$ cat src/rtl/multicycle_ctrl.sv
// Multicycle control unit for the 16BitNotRISC family: fetch/decode/execute
// sequencing with logic ops, jumps, relative branches, halt/step and illegal-op flag.
module multicycle_ctrl #(
  parameter int RA_W = 4
) (
  input  logic                  Clock,
  input  logic                  Reset,
  input  logic [4+3*RA_W-1:0]   IR,
  input  logic [2*RA_W-1:0]     PC,
  input  logic                  ALU_Z,
  input  logic                  Resume,
  input  logic                  Step,
  output logic                  PC_CLR,
  output logic                  PC_IC,
  output logic                  PC_LD,
  output logic [2*RA_W-1:0]     PC_NEXT,
  output logic                  IR_LD,
  output logic [2*RA_W-1:0]     D_ADDR,
  output logic                  D_WR,
  output logic                  RF_S,
  output logic                  RF_W_EN,
  output logic [RA_W-1:0]       RF_A_ADDR,
  output logic [RA_W-1:0]       RF_B_ADDR,
  output logic [RA_W-1:0]       RF_W_ADDR,
  output logic [3:0]            ALU_S,
  output logic                  InstrDone,
  output logic                  Halted,
  output logic                  Illegal,
  output logic [3:0]            State_Out,
  output logic [3:0]            NextState_Out
);

  localparam int IW   = 4 + 3*RA_W;
  localparam int PC_W = 2*RA_W;
  localparam int DA_W = 2*RA_W;

  localparam logic [3:0] OP_NOOP  = 4'h0;
  localparam logic [3:0] OP_STORE = 4'h1;
  localparam logic [3:0] OP_LOAD  = 4'h2;
  localparam logic [3:0] OP_ADD   = 4'h3;
  localparam logic [3:0] OP_SUB   = 4'h4;
  localparam logic [3:0] OP_XOR   = 4'h7;
  localparam logic [3:0] OP_JMP   = 4'h8;
  localparam logic [3:0] OP_BEQ   = 4'h9;
  localparam logic [3:0] OP_BNE   = 4'hA;
  localparam logic [3:0] OP_HALT  = 4'hF;

  typedef enum logic [3:0] {
    S_INIT   = 4'h0,
    S_FETCH  = 4'h1,
    S_DECODE = 4'h2,
    S_LOAD_A = 4'h3,
    S_LOAD_B = 4'h4,
    S_STORE  = 4'h5,
    S_ALU    = 4'h6,
    S_BRANCH = 4'h7,
    S_JUMP   = 4'h8,
    S_HALT   = 4'h9,
    S_NOOP   = 4'hA,
    S_PAUSE  = 4'hB
  } state_t;

  state_t            state_q, state_d;
  logic [DA_W-1:0]   d_addr_q, d_addr_d;
  logic              illegal_q, illegal_d;

  logic [3:0]        op;
  logic [RA_W-1:0]   f2, f1, f0;
  logic              op_alu, op_bad, br_taken;
  logic [PC_W-1:0]   br_target;
  state_t            done_next, exit_next;

  assign op = IR[IW-1 -: 4];
  assign f2 = IR[3*RA_W-1 -: RA_W];
  assign f1 = IR[2*RA_W-1 -: RA_W];
  assign f0 = IR[RA_W-1:0];

  assign op_alu = (op >= OP_ADD) && (op <= OP_XOR);
  assign op_bad = (op > OP_BNE) && (op < OP_HALT);

  // f0 is a signed word offset relative to the already-incremented PC.
  assign br_target = PC + {{RA_W{f0[RA_W-1]}}, f0};
  assign br_taken  = ((op == OP_BEQ) && ALU_Z) || ((op == OP_BNE) && !ALU_Z);

  assign done_next = Step ? S_PAUSE : S_FETCH;
  assign exit_next = Resume ? S_FETCH : state_q;

  always_comb begin
    state_d = S_INIT;
    case (state_q)
      S_INIT:   state_d = S_FETCH;
      S_FETCH:  state_d = S_DECODE;
      S_DECODE: begin
        if (op_alu)                              state_d = S_ALU;
        else if (op == OP_STORE)                 state_d = S_STORE;
        else if (op == OP_LOAD)                  state_d = S_LOAD_A;
        else if (op == OP_JMP)                   state_d = S_JUMP;
        else if (op == OP_BEQ || op == OP_BNE)   state_d = S_BRANCH;
        else if (op == OP_HALT)                  state_d = S_HALT;
        else                                     state_d = S_NOOP;
      end
      S_LOAD_A: state_d = S_LOAD_B;
      S_LOAD_B, S_STORE, S_ALU, S_BRANCH, S_JUMP, S_NOOP:
                state_d = done_next;
      S_HALT, S_PAUSE:
                state_d = exit_next;
      default:  state_d = S_INIT;
    endcase
  end

  // Data address is latched once per LOAD/STORE so it stays valid through the access.
  always_comb begin
    d_addr_d  = d_addr_q;
    illegal_d = illegal_q;
    if (state_q == S_DECODE) begin
      if (op == OP_LOAD)  d_addr_d = {f2, f1};
      if (op == OP_STORE) d_addr_d = {f1, f0};
      if (op_bad)         illegal_d = 1'b1;
    end
  end

  always_ff @(posedge Clock) begin
    if (Reset) begin
      state_q   <= S_INIT;
      d_addr_q  <= '0;
      illegal_q <= 1'b0;
    end else begin
      state_q   <= state_d;
      d_addr_q  <= d_addr_d;
      illegal_q <= illegal_d;
    end
  end

  always_comb begin
    PC_CLR    = 1'b0;
    PC_IC     = 1'b0;
    PC_LD     = 1'b0;
    PC_NEXT   = '0;
    IR_LD     = 1'b0;
    D_WR      = 1'b0;
    RF_S      = 1'b0;
    RF_W_EN   = 1'b0;
    RF_A_ADDR = '0;
    RF_B_ADDR = '0;
    RF_W_ADDR = '0;
    ALU_S     = 4'h0;
    InstrDone = 1'b0;
    Halted    = 1'b0;
    case (state_q)
      S_INIT:   PC_CLR = 1'b1;
      S_FETCH:  IR_LD  = 1'b1;
      S_DECODE: PC_IC  = 1'b1;
      S_LOAD_A: ;
      S_LOAD_B: begin
        RF_S      = 1'b1;
        RF_W_EN   = 1'b1;
        RF_W_ADDR = f0;
        InstrDone = 1'b1;
      end
      S_STORE: begin
        RF_A_ADDR = f2;
        D_WR      = 1'b1;
        InstrDone = 1'b1;
      end
      S_ALU: begin
        RF_A_ADDR = f2;
        RF_B_ADDR = f1;
        RF_W_ADDR = f0;
        RF_W_EN   = 1'b1;
        ALU_S     = op;
        InstrDone = 1'b1;
      end
      S_BRANCH: begin
        RF_A_ADDR = f2;
        RF_B_ADDR = f1;
        ALU_S     = OP_SUB;
        InstrDone = 1'b1;
        if (br_taken) begin
          PC_LD   = 1'b1;
          PC_NEXT = br_target;
        end
      end
      S_JUMP: begin
        PC_LD     = 1'b1;
        PC_NEXT   = {f1, f0};
        InstrDone = 1'b1;
      end
      S_NOOP:   InstrDone = 1'b1;
      S_HALT, S_PAUSE:
                Halted = 1'b1;
      default: ;
    endcase
  end

  assign D_ADDR        = d_addr_q;
  assign Illegal       = illegal_q;
  assign State_Out     = state_q;
  assign NextState_Out = state_d;

endmodule

$ cat config.mk
export PLATFORM = asap7
export DESIGN_NAME = multicycle_ctrl
export DESIGN_NICKNAME = d
export VERILOG_FILES = /design/src/rtl/multicycle_ctrl.sv
export SDC_FILE = /design/constraint.sdc
export NUM_CORES = 1
export LEC_CHECK = 0
export BUFFER_PORTS_ARGS = -buffer_cell BUFx4_ASAP7_75t_R
export CAP_MARGIN = 0
export CORE_MARGIN = 1.5
export CORE_UTILIZATION = 50
export CORNER = BC
export DETAILED_ROUTE_END_ITERATION = 8
export GPL_ROUTABILITY_DRIVEN = 0
export PLACE_DENSITY = 0.83
export SYNTH_ARGS = -nofsm -noshare
export SYNTH_HDL_FRONTEND = slang
export SYNTH_SLANG_ARGS = --single-unit
$ cat constraint.sdc
# times in ps, capacitances in fF
create_clock -name Clock -period 245 [get_ports Clock]
set_clock_uncertainty 15 [all_clocks]
set_input_delay 12.25 -clock Clock [delete_from_list [all_inputs] [get_ports Clock]]
set_output_delay 12.25 -clock Clock [all_outputs]
set_load 0.5 [all_outputs]
==> After elaboration in Yosys (flattened, before gate mapping) <==
Index checks and enable logic that the tools add are counted.
{ "word_totals": {"register_bits": 13, "out_inout_bits": 50, "input_bits": 29, "wordCells": 68} }
{ "op_classes": {"mux": 27, "n_addsub": 1, "n_reduce_logical": 16, "order_cmp": 4, "eq_ne": 17} }
{ "op_table": {"columns": ["operator", "count"], "rows": [
  ["$mux W4", 10],
  ["$eq A4 B4 Y1 const B", 8],
  ["$mux W8", 3],
  ["$pmux W4 S6", 1],
  ["$eq A4 B3 Y1 const B", 4],
  ["$pmux W8 S2", 1],
  ["$eq A4 B2 Y1 const B", 3],
  ["$mux W1", 9],
  ["$add A8 B8 Y8", 1],
  ["$eq A4 B1 Y1 const B", 2],
  ["$pmux W4 S2", 1],
  ["$reduce_or A2 Y1", 3],
  ["$reduce_or A6 Y1", 1],
  ["$ge A4 B2 Y1 const B", 1],
  ["$gt A4 B4 Y1 const B", 1],
  ["$le A4 B3 Y1 const B", 1],
  ["$logic_and A1 B1 Y1", 4],
  ["$logic_not A4 Y1", 1],
  ["$lt A4 B4 Y1 const B", 1],
  ["$reduce_and A2 Y1", 2],
  ["$reduce_or A3 Y1", 1],
  ["$logic_or A1 B1 Y1", 2],
  ["$mux W2", 1],
  ["$pmux W1 S2", 1],
  ["2 further kinds", 2]
]} }

==> Logic depth before layout (Yosys ltp) <==
Gate-level depths: netlist of run 1.
{ "logic_depth": {"word_depth": 8, "mapped_depth": 8, "ltp_nobuf": 6} }

==> Worst setup path before layout of run 1 <==
No wires, ideal clock.
{ "synth_path": {"path_type": "reg2reg", "startpoint": "reg state_q[1], in the netlist State_Out[1]", "endpoint": "reg d_addr_q[2], in the netlist D_ADDR[2]", "n_path_buf": 3, "synth_period_minus_slack_ps": 187.2, "stages_incl_launch_ff": 9, "setup_slack_ps": 57.8, "arrival_ps": 157.1, "setup_time_ps": 15.2, "t_required_ps": 214.8, "path_cell_list": "DFFHQNx1 BUFx6f INVx8 AND4x1 BUFx6f NAND3x2 BUFx6f NAND2x1 OA211x2"} }
{ "synth_between": {"elab_chain_len": 2} }
{ "synth_lines": {"columns": ["element", "line", "source"], "rows": [
  ["start: declaration", "63", "state_t state_q, state_d;"],
  ["start signal: assignment", "128", "state_q <= state_d;"],
  ["$eq A4 B2 Y1", "115", "if (state_q == S_DECODE) begin"],
  ["$reduce_and A2 Y1 (no line)", null, null],
  ["end signal: assignment", "129", "d_addr_q <= d_addr_d;"],
  ["end: declaration", "64", "logic [DA_W-1:0] d_addr_q, d_addr_d;"]
]} }
No other way between the ends.
A chain may end at the register's enable or synchronous reset.

==> Worst setup path in the final report of run 1 <==
{ "layout_path": {"startpoint": "reg state_q[1], in the netlist State_Out[1]", "endpoint": "out PC_NEXT[3]"} }
{ "layout_between": {"elab_chain_len": 2, "word_cells_on_any_way": 3, "cone_classes": "2 x eq/ne; 1 x mux"} }
{ "layout_lines": {"columns": ["element", "line", "source"], "rows": [
  ["$eq A4 B4 Y1 / $eq A4 B3 Y1 (equally long branches)", "149", "case (state_q)"],
  ["$pmux W8 S2 *", "149", null],
  ["end: declaration", "16", "output logic [2*RA_W-1:0] PC_NEXT,"]
]} }
Every way passes the cells marked *; elsewhere a longest branch is shown, timed or not.

==> flow_summary.json, run 1 <==
{
  "cts_max_level": 1,
  "floorplan.die.height_um": 9.845,
  "r2r_setup_slack_ps": 50,
  "floorplan.initialDensity_pct": 53.14,
  "timing.critical_path.required_ps": 218,
  "finalSetupTns_ps": 0,
  "synth_largest_type_area_fraction_pct": 16.18,
  "period_needed_ps": 238.5,
  "tritoncts_num_sinks": 13,
  "dr_wl_m3_um": 276,
  "worst_flop_to_flop_path_startpoint": "State_Out[2]$_SDFF_PP0_",
  "coreArea_um2": 44.09,
  "detailed_place_hpwl_um": 503.7,
  "rsz_0062_raised_after_global_routing": "false",
  "insertedDiodeCount": 0,
  "multi_input_comb_area_um2": 16.53,
  "drt_drc_violations_left": 0,
  "ios": 79,
  "ys.warnings.count": 1,
  "cts_root_buf": "BUFx2",
  "total_power_w": 0.0003414,
  "floorplan.die_area_um2": 96.92,
  "layout.filler_cells": 238,
  "clkSlewWorstSetupHoldPaths_ps": 18,
  "synthTopCellsByArea": "DFFHQNx1, AND2x2, AND3x1",
  "via_count": 2077,
  "drv_cap": 0,
  "critPathLaunchType": "flop",
  "cts_tree": "built",
  "grt_max_degree": 17,
  "cp-endpoint": "PC_NEXT[3]",
  "die-width_um": 9.845,
  "peakVddDrop_mv": 2.554,
  "timing.final.crit_share_pct": 97.34,
  "first_pass_grt_wire_length_um": 957,
  "power.switching_fraction_pct": 33.62,
  "setup_viol_count_final": 0,
  "antenna_left": 0,
  "drt_iter0_markers": 39,
  "synthDominantAreaCellType": "DFFHQNx1",
  "r2r.worst_path.cells": 5,
  "rows": 24,
  "power.leakage_nw": 23.29,
  "routed_wirelength_um": 591,
  "criticalPathCategory": "flop to output port",
  "worst_setup_path_startpoint": "State_Out[1]$_SDFF_PP0_",
  "comb_power_share_pct": 56.7,
  "report.final.hold_viol_count": 0,
  "routed_wl_m4_um": 63,
  "async_reset_ff_share_pct": 0,
  "final-seq-area_um2": 3.835,
  "drive_gt1_share_pct": 56.94,
  "cts_made_buffers": 3,
  "synth.distinct_cells": 40,
  "clkLatencyLatePin_ps": 30,
  "tightestPinTransition_ps": 62.78,
  "net-switching-power_w": 0.0001148,
  "p_int_w": 0.0002266,
  "synthToLayoutAreaGrowth_pct": 36.15,
  "highest-signal-layer": "M5",
  "sequential_cell_fraction_of_total_power_pct": 29.3,
  "syn_avg_cell_area_um2": 0.1126,
  "crit_reg_reg_endpoint": "D_ADDR[3]$_SDFFE_PP0P_",
  "timing.critical_path.arrival_ps": 211,
  "max_freq_mhz": 4193,
  "timing_max_transition_violations_final": 0,
  "syn_nets": 238,
  "port_buffers": 78,
  "status": "finished, final reports clean",
  "cp_max_fo": 12,
  "syn_inst": 208,
  "first_pass_iters": 3,
  "worst_hold_path_type": "primary input to flop",
  "timing.critical_path.to_type": "output port",
  "nNetsFinal": 312,
  "clock_path_buffers": 2,
  "grt-ovfl-total": 0,
  "synth.cell_area_um2": 23.43,
  "ys_seq_area_share_pct": 16.18,
  "headroom_to_the_max_slew_limit_pct": 80.38,
  "wirelength_m2_um": 225,
  "detail_route.vias_per_cell": 6.313,
  "grt_pass1_vias": 1948,
  "groute.usage.overall_pct": 7.373,
  "routed_wire_length_per_instance_um": 1.796,
  "power_density_nw_per_um2": 10700,
  "power.clock.fraction_pct": 14.0,
  "synthesized_flop_and_latch_total": 13,
  "dominantRegCellSynth": "DFFHQNx1"
}
## state kept, by name, summed over array words and instances (netlist names)
register   count
D_ADDR         8
State_Out      4
Illegal        1
## repair_timing
item                       4_1_cts  5_1_grt
resized for setup                0        3
setup endpoints to repair        0        3
hold endpoints to repair         1        0
setup buffers                    0        1
hold buffers                     3        0
## per-stage QoR
step           cells  hold slack [ps]  setup slack [ps]  instance area (µm²)  utilization, %
6_report         329            2.736             6.523                31.90           72.35
5_1_grt          329            1.319            0.2966                31.90           72.35
4_1_cts          328            1.904            0.6206                31.77           72.06
3_5_place_dp     321            11.50             34.39                31.26           70.90
3_3_place_gp     321            11.14             36.00                31.26           70.90
2_1_floorplan    208           -6.359             57.75                23.43               -
## power groups by stage
stage	Clock [W]	Combinational, W	Sequential [W]
global placement	0	0.000192	0.000102
CTS	0.0000488	0.000194	0.0000993
floorplan	0	0.000135	0.0000957
finish	0.0000479	0.000194	0.000100
global route	0.0000515	0.000202	0.000100
detailed placement	0	0.000192	0.000102
## layout by cell type, fill, tap and decap left out, drive strengths merged
cell	instances
AND2	24
AND3	23
AND4	4
AND5	1
AO21	21
AO22	5
AO221	1
AO31	2
AO32	4
BUF	89
DFFHQN	13
FA	1
INV	26
MAJ	1
NAND2	12
NAND3	3
NOR2	6
NOR3	2
OA21	7
OA211	10
OAI21	3
OR2	4
OR3	2
OR4	4
OR5	1
XNOR2	6
XOR2	6
## area by class of cell
cell class / count / area share, %
well taps: 48 / 4.388
multi-input cells: 153 / 51.83
flip-flops and latches: 13 / 12.02
repair buffers: 85 / 26.74
clock buffers: 4 / 0.9141
inverters: 26 / 4.113
## critical path: stages (launching register included)
cell	delay [ps]
DFFHQNx2	54
INVx8	10
AND3x2	29
OA211x2	34
AND3x1	21
AO21x1	11
BUFx4	17
## how the worst min path moves through the flow
stage | endpoint | from | depth (start not counted) | slack (ps)
finish | Illegal$_SDFFE_PP0P_ | IR[15] | 3 | 3
global route | Illegal$_SDFFE_PP0P_ | IR[15] | 3 | 1
CTS | Illegal$_SDFFE_PP0P_ | IR[15] | 3 | 2
detailed placement | State_Out[2]$_SDFF_PP0_ | Reset | 2 | 12
global placement | State_Out[2]$_SDFF_PP0_ | Reset | 2 | 11
floorplan | State_Out[2]$_SDFF_PP0_ | Reset | 1 | -6
## synth_stat cells (3+ instances only)
library cell  count
XNOR2x1           3
NAND2x1          12
BUFx3             4
INVx2             3
AO22x1            5
AND2x2           22
NOR2x1            5
AO32x1            4
AND4x1            4
AND3x1           22
OA21x2            7
OR4x1             3
XNOR2x2           3
INVx1            21
OA211x2          10
OAI21x1           3
XOR2x2            6
BUFx2             3
DFFHQNx1         13
AO21x1           20
BUFx6f            6
BUFx4f            3
OR2x2             4
## metal layers
metal  track usage (%)  vias up
M7                   0        -
M6                   0        0
M5               2.353        0
M4               2.730       40
M3               14.62      142
M2               15.97     1040
M1                   -      855
## kinds of logic after synthesis
family / Yosys count / synth area share [%]
AO/OA/AOI/OAI: 53 / 24.89
XOR/XNOR: 12 / 8.401
buffers and inverters: 42 / 13.25
adder cells (fa/ha/maj): 2 / 1.431
AND/OR/NAND/NOR: 86 / 35.84
flip-flops: 13 / 16.18
No activity file was read; power rests on OpenSTA's default activity.
==> run 2: changes to the inputs <==
CELL_PAD_IN_SITES_DETAIL_PLACEMENT = 0   (was unset)
CELL_PAD_IN_SITES_GLOBAL_PLACEMENT = 1   (was unset)
CORE_UTILIZATION = 36   (was 50)
PLACE_DENSITY = unset   (was 0.83)
PLACE_DENSITY_LB_ADDON = 0.1   (was unset)
==> flow_summary.json, run 2 (same netlist as run 1, synthesis figures left out) <==
{
  "layout_commonest_cell": "BUFx4",
  "final-seq-area_um2": 3.805,
  "net-switching-power_w": 0.0001156,
  "power.switching_fraction_pct": 33.97,
  "nNetsFinal": 310,
  "detail_route.vias_per_cell": 6.184,
  "tritoncts_num_sinks": 13,
  "detailed_place_hpwl_um": 515.9,
  "rsz_0062_raised_after_global_routing": "false",
  "worst_hold_path_type": "primary input to flop",
  "comb_power_share_pct": 57.2,
  "number_of_flip_flops_in_the_largest_register": 8,
  "grt_pass1_vias": 1902,
  "cts_tree": "built",
  "power.leakage_nw": 23.00,
  "grt-ovfl-total": 0,
  "routed_wire_length_per_instance_um": 1.807,
  "synthToLayoutAreaGrowth_pct": 36.59,
  "coreArea_um2": 63.00,
  "most-common-layout-cells": "BUFx4, AND2x2, AND3x1",
  "die-width_um": 11.07,
  "power_density_nw_per_um2": 10640,
  "headroom_to_the_max_slew_limit_pct": 80.80,
  "finalSetupTns_ps": 0,
  "setup_viol_count_final": 0,
  "tightestPinTransition_ps": 61.45,
  "status": "finished, final reports clean",
  "routed_wirelength_um": 609,
  "timing.final.crit_share_pct": 97.19,
  "max_freq_mhz": 4200,
  "ios": 79,
  "first_pass_iters": 3,
  "total_power_w": 0.0003404,
  "via_count": 2084,
  "p_int_w": 0.0002247,
  "antenna_left": 0,
  "worst_setup_path_startpoint": "State_Out[1]$_SDFF_PP0_",
  "cp_max_fo": 12,
  "floorplan.die_area_um2": 122.5,
  "timing.critical_path.arrival_ps": 211,
  "timing_max_transition_violations_final": 0,
  "drt_drc_violations_left": 0,
  "grt_max_degree": 17,
  "period_needed_ps": 238.1,
  "multi_input_comb_area_um2": 16.53,
  "groute.usage.overall_pct": 5.838,
  "critPathLaunchType": "flop",
  "timing.critical_path.required_ps": 218,
  "worst_flop_to_flop_path_startpoint": "State_Out[2]$_SDFF_PP0_",
  "clkSlewWorstSetupHoldPaths_ps": 18,
  "drt_iter0_markers": 36,
  "drive_gt1_share_pct": 55.91,
  "timing.critical_path.to_type": "output port",
  "port_buffers": 78,
  "layout.filler_cells": 369,
  "floorplan.initialDensity_pct": 37.19,
  "clock_path_buffers": 2,
  "sequential_cell_fraction_of_total_power_pct": 28.7,
  "clkLatencyLatePin_ps": 30,
  "cts_made_buffers": 3,
  "drv_cap": 0,
  "insertedDiodeCount": 0,
  "peakVddDrop_mv": 2.243,
  "rows": 29,
  "first_pass_grt_wire_length_um": 942,
  "cts_root_buf": "BUFx2",
  "power.clock.fraction_pct": 14.2,
  "report.final.hold_viol_count": 0,
  "criticalPathCategory": "flop to output port",
  "floorplan.die.height_um": 11.07,
  "cts_max_level": 1,
  "worst_hold_startpoint": "Reset"
}
run 2: cell count changes in the layout (fill, tap and decap cells not counted):
| cell | before | now |
|---|---|---|
| DFFHQNx2 | 3 | 1 |
| BUFx2 | 7 | 6 |
| DFFHQNx1 | 10 | 12 |
| BUFx3 | 4 | 3 |
run 2: path summary, 6_finish.rpt:
check,end,slack [ps],cells past startpoint
worst max-delay path,PC_NEXT[2],7,6
worst min-delay path,State_Out[2]$_SDFF_PP0_,0.9,4
worst max register to register,D_ADDR[6]$_SDFFE_PP0P_,48,5
worst min register to register,Illegal$_SDFFE_PP0P_,33,2
run 2: metal layers:
metal | global-route usage (%) | vias to the layer above | wire length, µm
M1 | - | 849 | -
M2 | 13.81 | 1060 | 247
M3 | 10.20 | 131 | 263
M4 | 2.580 | 44 | 62
M5 | 2.024 | 0 | 36
M6 | 0 | 0 | 0
M7 | 0 | - | 0
run 2: critical path, cell delays in order, from the launching register on:
cell and delay, ps:
DFFHQNx1 55, INVx8 10, AND3x2 19, OA211x2 38
AO21x1 20, AO22x1 18, BUFx4 18
run 2: power by group through the flow:
stage | registers, W | logic (W) | clock network, W
6_report | 0.0000975 | 0.000195 | 0.0000482
5_1_grt | 0.0000979 | 0.000204 | 0.0000499
4_1_cts | 0.0000974 | 0.000197 | 0.0000483
3_5_place_dp | 0.000100 | 0.000196 | 0
3_3_place_gp | 0.000100 | 0.000196 | 0
2_1_floorplan | 0.0000957 | 0.000135 | 0
run 2: through the flow:
step | worst slack, ps | util (%) | hold WS, ps | cell area, µm² | cells
global placement | 35.76 | 50.08 | 12.19 | 31.55 | 331
CTS | 3.711 | 50.78 | 0.6912 | 31.99 | 337
global route | 0.8877 | 50.80 | 1.552 | 32.00 | 337
finish | 6.882 | 50.80 | 0.9108 | 32.00 | 337
detailed placement | 34.01 | 50.08 | 11.46 | 31.55 | 331
floorplan | 57.75 | - | -6.359 | 23.43 | 208
run 2: timing repair:
action                                  4_1_cts  5_1_grt
hold buffers                                  2        0
endpoints found under the hold margin         1        0
endpoints found under the setup margin        0        1
gates resized for setup                       0        1
setup buffers                                 0        0
run 2: final cells by class:
cell class / instances / area share, %
Clock buffer: 4 / 0.9112
Multi-Input combinational cell: 153 / 51.66
Tap cell: 58 / 5.285
Inverter: 26 / 4.100
Timing Repair Buffer: 83 / 26.15
Sequential cell: 13 / 11.89
==> run 3: changes to the inputs <==
SETUP_SLACK_MARGIN = 50.0   (was unset)
==> flow_summary.json, run 3 (same netlist as run 1, synthesis figures left out) <==
{
  "status": "finished, final reports clean",
  "timing.critical_path.arrival_ps": 195,
  "antenna_left": 0,
  "drive_gt1_share_pct": 60.34,
  "power_density_nw_per_um2": 10770,
  "floorplan.die_area_um2": 122.5,
  "clkSlewWorstSetupHoldPaths_ps": 18,
  "timing.critical_path.required_ps": 218,
  "grt_pass1_vias": 1970,
  "drt_drc_violations_left": 0,
  "drv_cap": 0,
  "min_delay_path_depth": 4,
  "rows": 29,
  "finalSetupTns_ps": 0,
  "multi_input_comb_area_um2": 17.25,
  "rsz_0062_raised_after_global_routing": "true",
  "timing.critical_path.to_type": "output port",
  "power.leakage_nw": 26.14,
  "floorplan.die.height_um": 11.07,
  "routed_wire_length_per_instance_um": 1.878,
  "final_cell_area_um2": 34.44,
  "max_freq_mhz": 4491,
  "layout.filler_cells": 367,
  "routed_wirelength_um": 663,
  "ios": 79,
  "first_pass_grt_wire_length_um": 987,
  "grt_max_degree": 17,
  "cpPeakStageDelay_ps": 53,
  "peakVddDrop_mv": 2.396,
  "floorplan.initialDensity_pct": 37.19,
  "worst_hold_slack_ps": 0.9550,
  "synthToLayoutAreaGrowth_pct": 46.98,
  "nNetsFinal": 326,
  "total_power_w": 0.0003708,
  "path_cells": "INVx8 -> AND3x4 -> OA211x2 -> AO21x1 -> AO22x1 -> BUFx4f",
  "most-common-layout-cells": "BUFx4, INVx1, AND2x2, AND3x1, AO21x1",
  "coreArea_um2": 63.00,
  "cts_root_buf": "BUFx2",
  "clock_path_buffers": 2,
  "cts_max_level": 1,
  "setup_viol_count_final": 0,
  "worst_hold_path_type": "primary input to flop",
  "r2r.worst_path.cells": 6,
  "clkLatencyLatePin_ps": 30,
  "cts_tree": "built",
  "timing_max_transition_violations_final": 0,
  "criticalPathCategory": "flop to output port",
  "number_of_flip_flops_in_the_largest_register": 8,
  "groute.usage.overall_pct": 6.129,
  "timing.critical_path.slowest_stage_cell": "DFFHQNx2",
  "first_pass_iters": 2,
  "headroom_to_the_max_slew_limit_pct": 80.41,
  "via_count": 2208,
  "detailed_place_hpwl_um": 515.9,
  "detail_route.vias_per_cell": 6.255,
  "period_needed_ps": 222.7,
  "final-seq-area_um2": 3.820,
  "cp_max_fo": 6,
  "critPathLaunchType": "flop",
  "port_buffers": 78,
  "timing.final.crit_share_pct": 90.89,
  "grt-ovfl-total": 0,
  "cts_made_buffers": 3,
  "layout.core_utilization_pct": 54.66,
  "placedInstanceArea_um2": 31.55,
  "die-width_um": 11.07,
  "tritoncts_num_sinks": 13,
  "layout_commonest_cell": "BUFx4",
  "r2r_setup_slack_ps": 56,
  "drt_iter0_markers": 43,
  "insertedDiodeCount": 0,
  "tightestPinTransition_ps": 62.69,
  "report.final.hold_viol_count": 0
}
run 3: per-stage QoR:
stage | setup WS [ps] | std cells
global route | 17.86 | 353
floorplan | 57.75 | 208
finish | 22.33 | 353
CTS | 22.05 | 349
global placement | 35.76 | 331
detailed placement | 34.01 | 331
run 3: critical path: cells and delay by family, from the launching register on:
kind	cells	cell delay [ps]
compound gates	3	69
flops	1	53
buf+inv	2	20
simple gates	1	21
run 3: where the power goes:
group | internal (W) | switching [W] | leakage, nW
clock | 0.0000217 | 0.0000266 | 0.174
combinational | 0.000133 | 0.0000922 | 23.8
sequential | 0.0000905 | 0.00000712 | 2.22
run 3: path summary, 6_finish.rpt:
path,from,end
worst min-delay path,Reset,State_Out[2]$_SDFF_PP0_
worst min register to register,Illegal$_SDFFE_PP0P_,Illegal$_SDFFE_PP0P_
worst max register to register,State_Out[2]$_SDFF_PP0_,D_ADDR[3]$_SDFFE_PP0P_
worst max-delay path,State_Out[1]$_SDFF_PP0_,PC_NEXT[2]
run 3: final cells by class:
cell class,count,share of cell area (%)
well taps,58,4.911
multi-input cells,155,50.08
inverters,26,3.810
flip-flops and latches,13,11.09
clock buffers,4,0.8467
repair buffers,97,29.25
run 3: metal layers:
layer	vias up	wire length (µm)	part of all wire [%]	track usage, %
M1	887	-	-	-
M2	1125	264	40	14.30
M3	152	292	44	11.00
M4	44	70	11	2.613
M5	0	36	5.4	2.058
M6	0	0	0	0
M7	-	0	0	0
run 3: what timing repair did:
item | 4_1_cts | 5_1_grt
endpoints found under the hold margin | 1 | 0
hold buffers | 2 | 0
pin swaps | 16 | 12
endpoints found under the setup margin | 30 | 25
resized for setup | 14 | 16
cloned | 1 | 1
setup buffers | 11 | 3
